$ cat src/rtl/fp16_seq_divider.sv
// Iterative binary16 divider: restoring radix-2, one quotient bit per cycle.
// Subnormals flush to zero, NaN results are canonical, rounding is nearest-even.
module fp16_seq_divider #(
    parameter int          QBITS   = 13,
    parameter logic [14:0] NAN_MAG = 15'h7C01
) (
    input  logic        CLK,
    input  logic        RESETn,
    input  logic        start,
    input  logic [15:0] A,
    input  logic [15:0] B,
    output logic        busy,
    output logic        done,
    output logic [15:0] out
);

    typedef enum logic [2:0] {IDLE, PREP, DIV, ROUND, FIN} state_t;

    localparam logic [3:0] LAST = 4'(QBITS - 1);

    state_t             state;
    logic        [15:0] a_q, b_q;
    logic        [11:0] rem;
    logic        [10:0] m_b;
    logic   [QBITS-1:0] q;
    logic         [3:0] cnt;
    logic signed  [6:0] e;
    logic        [15:0] res;

    logic        sgn, a_zero, a_inf, a_nan, b_zero, b_inf, b_nan;
    logic        spec_nan, spec_inf, spec_zero, ma_lt;
    logic [10:0] ma, mb;
    logic signed [6:0]  e_raw;
    logic signed [12:0] t;

    assign sgn    = a_q[15] ^ b_q[15];
    assign a_zero = (a_q[14:10] == 5'd0);
    assign a_inf  = (a_q[14:10] == 5'h1F) && (a_q[9:0] == 10'd0);
    assign a_nan  = (a_q[14:10] == 5'h1F) && (a_q[9:0] != 10'd0);
    assign b_zero = (b_q[14:10] == 5'd0);
    assign b_inf  = (b_q[14:10] == 5'h1F) && (b_q[9:0] == 10'd0);
    assign b_nan  = (b_q[14:10] == 5'h1F) && (b_q[9:0] != 10'd0);

    // Evaluated in priority order: NaN, then infinity, then zero.
    assign spec_nan  = a_nan | b_nan | (a_zero & b_zero) | (a_inf & b_inf);
    assign spec_inf  = a_inf | b_zero;
    assign spec_zero = a_zero | b_inf;

    assign ma    = {1'b1, a_q[9:0]};
    assign mb    = {1'b1, b_q[9:0]};
    assign ma_lt = (ma < mb);
    assign e_raw = $signed({2'b00, a_q[14:10]}) - $signed({2'b00, b_q[14:10]}) + 7'sd15;

    assign t = $signed({1'b0, rem}) - $signed({2'b00, m_b});

    function automatic logic [15:0] round_result(input logic s,
                                                 input logic signed [6:0] ex,
                                                 input logic [12:0] qq,
                                                 input logic sticky);
        logic              up;
        logic       [11:0] m11;
        logic signed [6:0] en;
        logic        [9:0] man;
        logic       [15:0] r;
        up  = qq[1] & (qq[0] | sticky | qq[2]);
        m11 = {1'b0, qq[12:2]} + {11'd0, up};
        // qq[12] is always set, so bit 10 clears only when rounding carries into bit 11.
        man = m11[10] ? m11[9:0] : 10'd0;
        en  = ex + $signed({6'd0, m11[11]});
        if (en >= 7'sd31)
            r = {s, 15'h7C00};
        else if (en <= 7'sd0)
            r = {s, 15'h0000};
        else
            r = {s, en[4:0], man};
        return r;
    endfunction

    always_ff @(posedge CLK or negedge RESETn) begin
        if (!RESETn) begin
            state <= IDLE;
            busy  <= 1'b0;
            done  <= 1'b0;
            out   <= 16'h0000;
            a_q   <= 16'h0000;
            b_q   <= 16'h0000;
            rem   <= 12'd0;
            m_b   <= 11'd0;
            q     <= '0;
            cnt   <= 4'd0;
            e     <= 7'sd0;
            res   <= 16'h0000;
        end else begin
            done <= 1'b0;
            case (state)
                IDLE: begin
                    if (start) begin
                        a_q   <= A;
                        b_q   <= B;
                        busy  <= 1'b1;
                        state <= PREP;
                    end
                end
                PREP: begin
                    q   <= '0;
                    cnt <= 4'd0;
                    m_b <= mb;
                    if (spec_nan) begin
                        res   <= {sgn, NAN_MAG};
                        state <= FIN;
                    end else if (spec_inf) begin
                        res   <= {sgn, 15'h7C00};
                        state <= FIN;
                    end else if (spec_zero) begin
                        res   <= {sgn, 15'h0000};
                        state <= FIN;
                    end else begin
                        rem   <= ma_lt ? {ma, 1'b0} : {1'b0, ma};
                        e     <= ma_lt ? e_raw - 7'sd1 : e_raw;
                        state <= DIV;
                    end
                end
                DIV: begin
                    q   <= {q[QBITS-2:0], ~t[12]};
                    rem <= t[12] ? (rem << 1) : (t[11:0] << 1);
                    cnt <= cnt + 4'd1;
                    if (cnt == LAST)
                        state <= ROUND;
                end
                ROUND: begin
                    res   <= round_result(sgn, e, q, rem != 12'd0);
                    state <= FIN;
                end
                FIN: begin
                    out   <= res;
                    done  <= 1'b1;
                    busy  <= 1'b0;
                    state <= IDLE;
                end
                default: state <= IDLE;
            endcase
        end
    end

endmodule

$ cat config.mk
export PLATFORM = ihp-sg13g2
export DESIGN_NAME = fp16_seq_divider
export DESIGN_NICKNAME = d
export VERILOG_FILES = /design/src/rtl/fp16_seq_divider.sv
export SDC_FILE = /design/constraint.sdc
export NUM_CORES = 1
export LEC_CHECK = 0
export BUFFER_PORTS_ARGS = -buffer_cell sg13g2_buf_2
export CAP_MARGIN = 20
export CORE_MARGIN = 25
export CORE_UTILIZATION = 55
export CTS_CLUSTER_SIZE = 7
export DETAILED_ROUTE_END_ITERATION = 6
export PLACE_DENSITY = 0.84
export SLEW_MARGIN = 5
export SYNTH_ARGS = -nofsm -noshare
export SYNTH_HDL_FRONTEND = slang
export SYNTH_SLANG_ARGS = --single-unit
$ cat constraint.sdc
create_clock -name CLK -period 1.95 [get_ports CLK]
set_input_delay 0.0975 -clock CLK [delete_from_list [all_inputs] [get_ports CLK]]
set_output_delay 0.0975 -clock CLK [all_outputs]
set_load 0.01 [all_outputs]
==> results of run 1 <==
[routing by layer]
| layer | up-vias | wire (um) | track usage |
|---|---|---|---|
| Metal1 | 3021 | - | - |
| Metal2 | 2821 | 13200 | 0.228 |
| Metal3 | 334 | 9980 | 0.117 |
| Metal4 | 10 | 1920 | 0.00225 |
| Metal5 | - | 94 | 0.000976 |
[cell type report]
class                           count  area share
Multi-Input combinational cell    522       0.385
Sequential cell                   116       0.380
Timing Repair Buffer              170       0.113
Clock buffer                       49       0.100
Inverter                           48      0.0177
Clock inverter                     12     0.00436
[worst min-delay path, delay by kind of cell]
kind	cells	cell delay, ns
muxes	1	0.08
buffers and inverters	2	0.42
[power breakdown]
| part | internal (mW) | switching, mW |
|---|---|---|
| logic | 2.17 | 2.50 |
| registers | 4.52 | 0.686 |
| clock network | 2.44 | 0.977 |
| total | 9.14 | 4.16 |
[worst max-delay path by stage]
| stage | startpoint | endpoint | slack (ns) | cells after the start |
|---|---|---|---|---|
| final | b_q[4] | rem[9] | 0.03 | 11 |
| after global routing | b_q[0] | rem[5] | -0.07 | 12 |
| after CTS | q[1] | res[3] | 0.01 | 9 |
| after detailed placement | b_q[0] | rem[8] | -0.01 | 9 |
| after global placement | b_q[0] | rem[8] | 0.14 | 9 |
| after floorplan | q[2] | res[0] | 0.11 | 15 |
[through the flow]
stage | worst slack (ns) | cells | setup TNS (ns) | hold slack, ns | area [sq um]
2_1_floorplan | 0.105 | 747 | 0 | 0.195 | 12200
4_1_cts | 0.0141 | 904 | 0 | 0.258 | 14800
6_report | 0.0332 | 917 | 0 | 0.287 | 15000
3_3_place_gp | 0.138 | 806 | 0 | 0.274 | 12600
3_5_place_dp | -0.00964 | 806 | -0.00964 | 0.279 | 12600
5_1_grt | -0.0746 | 917 | -0.303 | 0.253 | 15000
[kinds of logic after synthesis]
| group | after synthesis | synth area share |
|---|---|---|
| compound gates | 130 | 0.109 |
| simple gates | 292 | 0.218 |
| mux | 68 | 0.101 |
| flops | 116 | 0.464 |
| buf+inv | 109 | 0.0708 |
| xor+xnor | 32 | 0.0379 |
[cells in the final DEF, fill, tap and decap left out, drive strengths merged]
cell         count
or2             10
nand4           19
and2            16
nor3            26
a221oi          12
nand3b           6
xor2            13
o21ai           54
xnor2           19
and3             4
a22oi           23
nand2           65
a21o            13
buf            185
nor4            20
mux2            68
nor2            34
or3              5
dfrbpq         116
nor2b           24
nand2b          21
nand3           35
or4              2
and4             5
inv             60
a21oi           28
dlygate4sd3     34
[state kept, by name, summed over array words and instances, names as in the netlist, 3 cells and up]
name   count
b_q       16
a_q       16
state      3
res       16
cnt        4
e          7
q         13
rem       12
m_b       11
out       16
[timing repair]
item,4_1_cts,5_1_grt
endpoints found under the setup margin,1,26
endpoints found under the hold margin,36,0
gates resized for setup,0,26
hold buffers,34,0
pin swaps,1,13
setup buffers,3,14
==> results_dict.tcl, run 1 <==
set metrics [dict create \
    wl_per_cell_um 27.5 \
    power_density_nw_per_um2 887 \
    finalCriticalPeriod_ns 1.92 \
    start_util 0.560 \
    diodes 0 \
    yosysWarnings 1 \
    taps 0 \
    crit_slowest_cell "a221oi_1" \
    leakagePower_nw 565 \
    synth.top_cell.area_share 0.464 \
    power_mw 13.3 \
    synthCells 747 \
    relSlewSlack 0.827 \
    clk_pin_slew_ns 0.02 \
    ys_seq_area_frac 0.464 \
    htree_levels 5 \
    grt_pass1_wl_um 39100 \
    multi_input_area_sq_um 5770 \
    regArea_sq_um 5700 \
    crit_type "register to register" \
    cp.arrival_ns 2.13 \
    antenna_found_initial 0 \
    nNetsFinal 942 \
    drv_fanout 1 \
    endpoint_kind "register" \
    fin_skew_ns 0.0112 \
    reg2reg_depth 11 \
    area_delta_synth_final_pct 22.4 \
    timing.final.crit_share 0.983 \
    clock-sinks 116 \
    outcome "finished with violations" \
    place_congestion 0.516 \
    grt_max_degree 17 \
    hold_end "b_q[15]" \
    firstDrtPassIters 4 \
    clock_latency_ns 0.37 \
    cp_max_fo 4 \
    layout-drive-gt1-share 0.150 \
    reg2reg_to "rem[9]" \
    die-area_sq_um 39700 \
    yosys.area.top_type "dfrbpq_1" \
    synth-seq-cells 116 \
    io_pins 53 \
    wirelength_um 25200 \
    yosysMostFrequentCell "dfrbpq_1" \
    cts_root_buffer "buf_8" \
    cts_buffer_depth 3 \
    synth_cell_types 32 \
    fillers 936 \
    die_x_um 199 \
    report.final.hold_viol_count 0 \
    failed_checks "fanout limit" \
    min_path_cells 3 \
    ir_worst_vdd_mv 9.36 \
    cp_cell_sequence "nand2b_2 > a221oi_1 > nor3_1 > a221oi_1 > buf_1 > buf_1 > a21o_1 > nand3_1 > mux2_1 > a221oi_1 > nand4_1" \
    via_per_inst 6.75 \
    syn_nets 782 \
    core_area_sq_um 21900 \
    worst_pin_slew_ns 0.433 \
    cp_top_family "compound AO/OA/AOI/OAI gates" \
    cp.required_ns 2.16 \
    hpwl_um 17500 \
    syn_area_per_cell_sq_um 16.4 \
    final_max_slew_viol_count 0 \
    die_h_um 199 \
    timing.critical_path.buf_inv 2 \
    ant_nets 0 \
    synth_ff_type "dfrbpq_1" \
    drc 0 \
    start_kind "register" \
    io_buffers 52 \
    hold_path.class "input pin to register" \
    fmax_ghz 0.522 \
    cts_tree "built" \
    maxCapViolations 0 \
    syn_area_sq_um 12200 \
    setup_viol 0 \
    critPathMaxStageDelay_ns 0.23 \
    final_util 0.686 \
    ff2ff_setup_slack_ns 0.03 \
    vias 6186 \
    grt_usage 0.0839 \
    drt_iter0_markers 451 \
    ys_top_cells_by_area "dfrbpq_1 (46%), mux2_1 (10%), o21ai_1 (4.0%), nand2_1 (3.9%), nand3_1 (2.6%)" \
    path_common_cell "a221oi_1" \
    hp-start "B[15]" \
    grt_pass1_vias 5937 \
    grt_remaining_overflow 0 \
    synthTopCellsByCount "dfrbpq_1 (116), mux2_1 (68), nand2_1 (65)" \
    numCtsBuffers 49 \
    placement_rows 39 \
    r2r_start "b_q[4]" \
]
Power figures use the tool's default switching activity.
==> inputs of run 2 (changes only) <==
- ABC_AREA: default -> 1
- CORE_UTILIZATION: 55 -> 54
- PLACE_DENSITY: 0.84 -> 0.83
==> results_dict.tcl, run 2 <==
set metrics [dict create \
    numCtsBuffers 49 \
    ff2ff_setup_slack_ns -0.05 \
    switching_share 0.310 \
    antenna_found_initial 0 \
    wl_per_cell_um 24.3 \
    intPower_mw 8.61 \
    synth_ff_type "dfrbpq_1" \
    syn_area_sq_um 11000 \
    setup_slack_ns -0.0451 \
    synth.top_cell.area_share 0.518 \
    leakagePower_nw 462 \
    grt_max_degree 17 \
    yosysMostFrequentCell "nand2_1" \
    r2r_start "rem[0]" \
    ir_worst_vdd_mv 12.0 \
    cp.required_ns 2.18 \
    syn_nets 764 \
    via_per_inst 6.15 \
    critPathLaunch "rem[0]" \
    die-area_sq_um 37100 \
    final_max_slew_viol_count 0 \
    grt_remaining_overflow 0 \
    timing.final.crit_share 1.02 \
    synthCells 729 \
    final_util 0.729 \
    cts_root_buffer "buf_8" \
    p_comb_frac 0.332 \
    hp-start "out[11]" \
    yosys.area.top_type "dfrbpq_1" \
    clock_latency_ns 0.37 \
    wirelength_um 23600 \
    die_h_um 193 \
    endpoint_kind "register" \
    start_util 0.552 \
    hpwl_um 16000 \
    drt_iter0_markers 439 \
    layout_commonest_cell "nand2_1" \
    synthTopCellsByCount "nand2_1 (131), dfrbpq_1 (116), inv_1 (87)" \
    dp_cells 831 \
    place_congestion 0.518 \
    ys_seq_area_frac 0.518 \
    die_x_um 193 \
    p_seq_frac 0.394 \
    area_delta_synth_final_pct 32.0 \
    syn_area_per_cell_sq_um 15.1 \
    report.final.hold_viol_count 0 \
    highest_layer "Metal5" \
    p_sw_mw 3.86 \
    taps 0 \
    place_ws_ns -0.130 \
    grt_usage 0.0859 \
    pwr-share-clk 0.275 \
    fmax_ghz 0.501 \
    power_density_nw_per_um2 861 \
    finalCriticalPeriod_ns 2.00 \
    fin_skew_ns 0.0118 \
    worst_pin_slew_ns 0.346 \
    drv_fanout 1 \
    cts_buffer_depth 3 \
    wl_metal3_um 9080 \
    vias 5961 \
    grt_setup_unrepaired "yes" \
    cts_tree "built" \
    maxCapViolations 0 \
    grt_pass1_vias 5571 \
    outcome "finished with violations" \
    grt_pass1_wl_um 36900 \
    htree_levels 5 \
    route.metal4.wl_um 1390 \
    core_area_sq_um 19900 \
    crit_type "register to register" \
    clock-sinks 116 \
    diodes 0 \
    metal2_length_um 13100 \
    final_cells 970 \
    io_buffers 52 \
    start_kind "register" \
    relSlewSlack 0.862 \
    ant_nets 0 \
    cp_max_fo 7 \
    final_cell_mix "nand2_1 (116), dfrbpq_1 (102), buf_1 (102), inv_1 (91), nor2_1 (70)" \
    io_pins 53 \
    firstDrtPassIters 4 \
    ys_top_cells_by_area "dfrbpq_1 (52%), nand2_1 (8.7%), a21oi_1 (5.5%), o21ai_1 (5.3%), nor2_1 (5.1%)" \
    clk_pin_slew_ns 0.02 \
    synth_cell_types 27 \
    drc 0 \
    failed_checks "fanout limit, setup timing" \
    synth-seq-cells 116 \
    cp.arrival_ns 2.22 \
    nNetsFinal 995 \
    setup_viol 11 \
    finalSetupTns_ns -0.337 \
    yosysWarnings 1 \
    layout-drive-gt1-share 0.189 \
    placement_rows 37 \
    hold_path.class "register to register" \
]
==> run 2: changes by cell type after synthesis, sizes merged, moves of 13 or more <==
cell,change
a21oi,+39
nor2b,-13
inv,+39
nand2,+70
mux2,-48
nor4,-15
and2,-14
nor2,+48
buf,-38
==> run 2: power groups by stage <==
| stage | Clock, mW | Combinational (mW) | Sequential [mW] |
|---|---|---|---|
| 2_1_floorplan | 0 | 2.61 | 4.80 |
| 3_3_place_gp | 0 | 3.40 | 4.86 |
| 3_5_place_dp | 0 | 3.56 | 4.90 |
| 4_1_cts | 3.44 | 3.77 | 4.88 |
| 5_1_grt | 3.57 | 4.58 | 4.98 |
| 6_report | 3.43 | 4.13 | 4.91 |
==> run 2: logic make-up (layout without fill, tap and decap cells) <==
logic type | Yosys count | after routing | share of synthesized area
xor+xnor | 30 | 30 | 0.0397
simple gates | 307 | 307 | 0.227
compound gates | 146 | 146 | 0.124
flops | 116 | 116 | 0.518
mux | 20 | 20 | 0.0331
buf+inv | 110 | 351 | 0.0584
==> run 2: per-layer routing <==
| layer | track usage | up-vias |
|---|---|---|
| Metal4 | 0.00134 | 2 |
| Metal2 | 0.237 | 2710 |
| Metal1 | - | 2978 |
| Metal3 | 0.119 | 271 |
| Metal5 | 0 | - |
==> run 2: critical path, cell delays in order (launching register included) <==
cell	delay (ns)
dfrbpq_2	0.20
nor2_1	0.04
nand2_1	0.04
nor2_1	0.04
nand2_2	0.03
nand4_1	0.14
nor3_2	0.13
nand3_1	0.13
nor3_2	0.12
nand3_1	0.14
nor3_2	0.13
buf_2	0.12
a21oi_1	0.06
nand2b_1	0.14
nand3_1	0.09
buf_4	0.11
nand2_2	0.10
o21ai_1	0.11
==> run 2: cell type report <==
class	instances	area (sq um)
timing repair buffer	203	1930
clock buffer	49	1500
clock inverter	12	65.3
sequential	116	5710
inverter	87	488
multi-input combinational	503	4790
fill	849	5390
==> run 2: per-stage QoR <==
stage	area, sq um	total power, mW	hold slack, ns
after global placement	11800	8.26	0.274
after floorplan	11000	7.41	0.195
after CTS	14300	12.1	0.263
final	14500	12.5	0.285
after detailed placement	11800	8.47	0.278
after global routing	14500	13.1	0.259
==> run 2: final timing paths <==
path | depth (start not counted) | endpoint
max in group asynchronous | 5 | state[1]
min in group asynchronous | 2 | rem[3]
worst max-delay path | 17 | res[5]
worst min-delay path | 2 | out[11]
worst max register to register | 17 | res[5]
worst min register to register | 2 | out[11]
==> run 2: what timing repair did <==
action / in CTS / in global routing
setup endpoints to repair: 27 / 32
hold endpoints to repair: 36 / 0
setup buffers: 31 / 15
gates resized for setup: 23 / 39
cloned: 0 / 0
pin swaps: 20 / 24
hold buffers: 34 / 0
==> inputs of run 3 (changes only) <==
- clock period: 1.95 -> 1.7 ns (I/O delays scaled with it)
==> results_dict.tcl, run 3 (synthesized netlist as in run 2, its figures left out) <==
set metrics [dict create \
    cp.required_ns 1.93 \
    cp_max_fo 3 \
    die_h_um 193 \
    p_comb_frac 0.424 \
    grt_pass1_wl_um 46300 \
    taps 0 \
    p_sw_mw 5.80 \
    drv_fanout 1 \
    fillers 677 \
    endpoint_kind "register" \
    io_pins 53 \
    timing.final.crit_share 1.25 \
    metal2_length_um 15800 \
    switching_share 0.346 \
    start_kind "register" \
    power_density_nw_per_um2 1060 \
    ant_nets 0 \
    pwr-share-clk 0.237 \
    layout_commonest_cell "buf_1" \
    numCtsBuffers 49 \
    outcome "finished with violations" \
    vias 7167 \
    final_cell_mix "buf_1 (222), nand2_1 (106), dfrbpq_1 (99), inv_1 (89), buf_2 (72)" \
    crit_type "register to register" \
    power_mw 16.8 \
    firstDrtPassIters 5 \
    cts_tree "built" \
    failed_checks "fanout limit, setup timing" \
    leakagePower_nw 413 \
    layout-drive-gt1-share 0.215 \
    grt_usage 0.110 \
    intPower_mw 11.0 \
    cts_buffer_depth 3 \
    via_per_inst 6.47 \
    route.metal4.wl_um 4880 \
    worst_pin_slew_ns 0.359 \
    hold_path.class "input pin to register" \
    grt_setup_unrepaired "yes" \
    wl_metal3_um 11600 \
    clock-sinks 116 \
    place_congestion 0.514 \
    dp_cells 896 \
    cp.arrival_ns 2.36 \
    clock_latency_ns 0.37 \
    relSlewSlack 0.857 \
    grt_max_degree 17 \
    hpwl_um 16800 \
    diodes 0 \
    drc 0 \
    ir_worst_vdd_mv 13.0 \
    nNetsFinal 1133 \
    report.final.hold_viol_count 0 \
    htree_levels 5 \
    placement_rows 37 \
    final_max_slew_viol_count 0 \
    maxCapViolations 0 \
    p_seq_frac 0.339 \
    cts_root_buffer "buf_8" \
    finalCriticalPeriod_ns 2.12 \
    wirelength_um 32300 \
    wl_per_cell_um 29.2 \
    die_x_um 193 \
    die-area_sq_um 37100 \
    fin_skew_ns 0.0200 \
    grt_pass1_vias 6747 \
    area_delta_synth_final_pct 44.3 \
    setup_slack_ns -0.422 \
    setup_viol 30 \
    antenna_found_initial 0 \
    fmax_ghz 0.471 \
    grt_remaining_overflow 0 \
    final_cells 1108 \
    core_area_sq_um 19900 \
    clk_pin_slew_ns 0.03 \
    start_util 0.552 \
    drt_iter0_markers 837 \
    io_buffers 52 \
]
[run 3: cell count changes in the layout (fill, tap and decap cells not counted), sizes merged]
cell and delta:
buf +138
[run 3: layout make-up]
type / instances / area, sq um / share of cell area
Clock inverter: 12 / 65.3 / 0.00412
Clock buffer: 49 / 1500 / 0.0950
Sequential cell: 116 / 5710 / 0.361
Multi-Input combinational cell: 503 / 4940 / 0.312
Inverter: 87 / 517 / 0.0327
Timing Repair Buffer: 341 / 3100 / 0.196
[run 3: worst paths after layout]
path                          from       to  slack [ns]  cells after the start
min in group asynchronous   RESETn   m_b[9]        0.34                      2
max in group asynchronous   RESETn     e[6]        0.76                      4
hold reg to reg            out[10]  out[10]        0.29                      2
setup reg to reg            rem[4]  res[12]       -0.42                     20
hold / removal                B[7]   b_q[7]        0.26                      4
setup / recovery            rem[4]  res[12]       -0.42                     20
[run 3: stage by stage]
| step | hold slack [ns] | util | setup slack (ns) | TNS, ns | area (sq um) |
|---|---|---|---|---|---|
| 2_1_floorplan | 0.182 | - | -0.219 | -2.61 | 11000 |
| 3_3_place_gp | 0.260 | 0.622 | -0.149 | -2.10 | 12400 |
| 3_5_place_dp | 0.266 | 0.622 | -0.277 | -5.54 | 12400 |
| 4_1_cts | 0.246 | 0.779 | -0.232 | -3.81 | 15500 |
| 5_1_grt | 0.253 | 0.797 | -0.601 | -14.90 | 15800 |
| 6_report | 0.261 | 0.797 | -0.422 | -10.19 | 15800 |
[run 3: power by group through the flow]
stage	Combinational, mW	Sequential (mW)	Clock (mW)
detailed placement	4.53	5.57	0
global route	7.65	5.75	4.14
floorplan	3.00	5.52	0
global placement	4.31	5.54	0
finish	7.11	5.69	3.98
CTS	5.75	5.58	3.94
[run 3: critical path: stages, from the launching register on]
cell,delay (ns)
dfrbpq_2,0.20
nor2_2,0.05
nand2_2,0.04
nor2_2,0.04
nand2_2,0.04
nand4_1,0.16
nor3_2,0.16
nand4_1,0.22
nor3_2,0.15
buf_1,0.12
nand3_1,0.09
nand2_1,0.07
nand2_2,0.07
nor3_2,0.09
nand3_1,0.13
nand2_2,0.06
buf_1,0.07
nand2_1,0.05
nand2_1,0.06
nor2_1,0.04
a21oi_1,0.07
[run 3: repair_timing]
action,in CTS,in global routing
pin swaps,23,46
endpoints found under the hold margin,36,0
endpoints found under the setup margin,34,38
resized for setup,58,60
hold buffers,34,0
gates cloned,0,0
setup buffers,115,31
[run 3: per-layer routing]
layer	global-route usage	vias up	part of all wire
Metal1	-	3237	-
Metal5	0	-	0.00099
Metal4	0.0308	10	0.15
Metal3	0.138	660	0.36
Metal2	0.293	3260	0.49
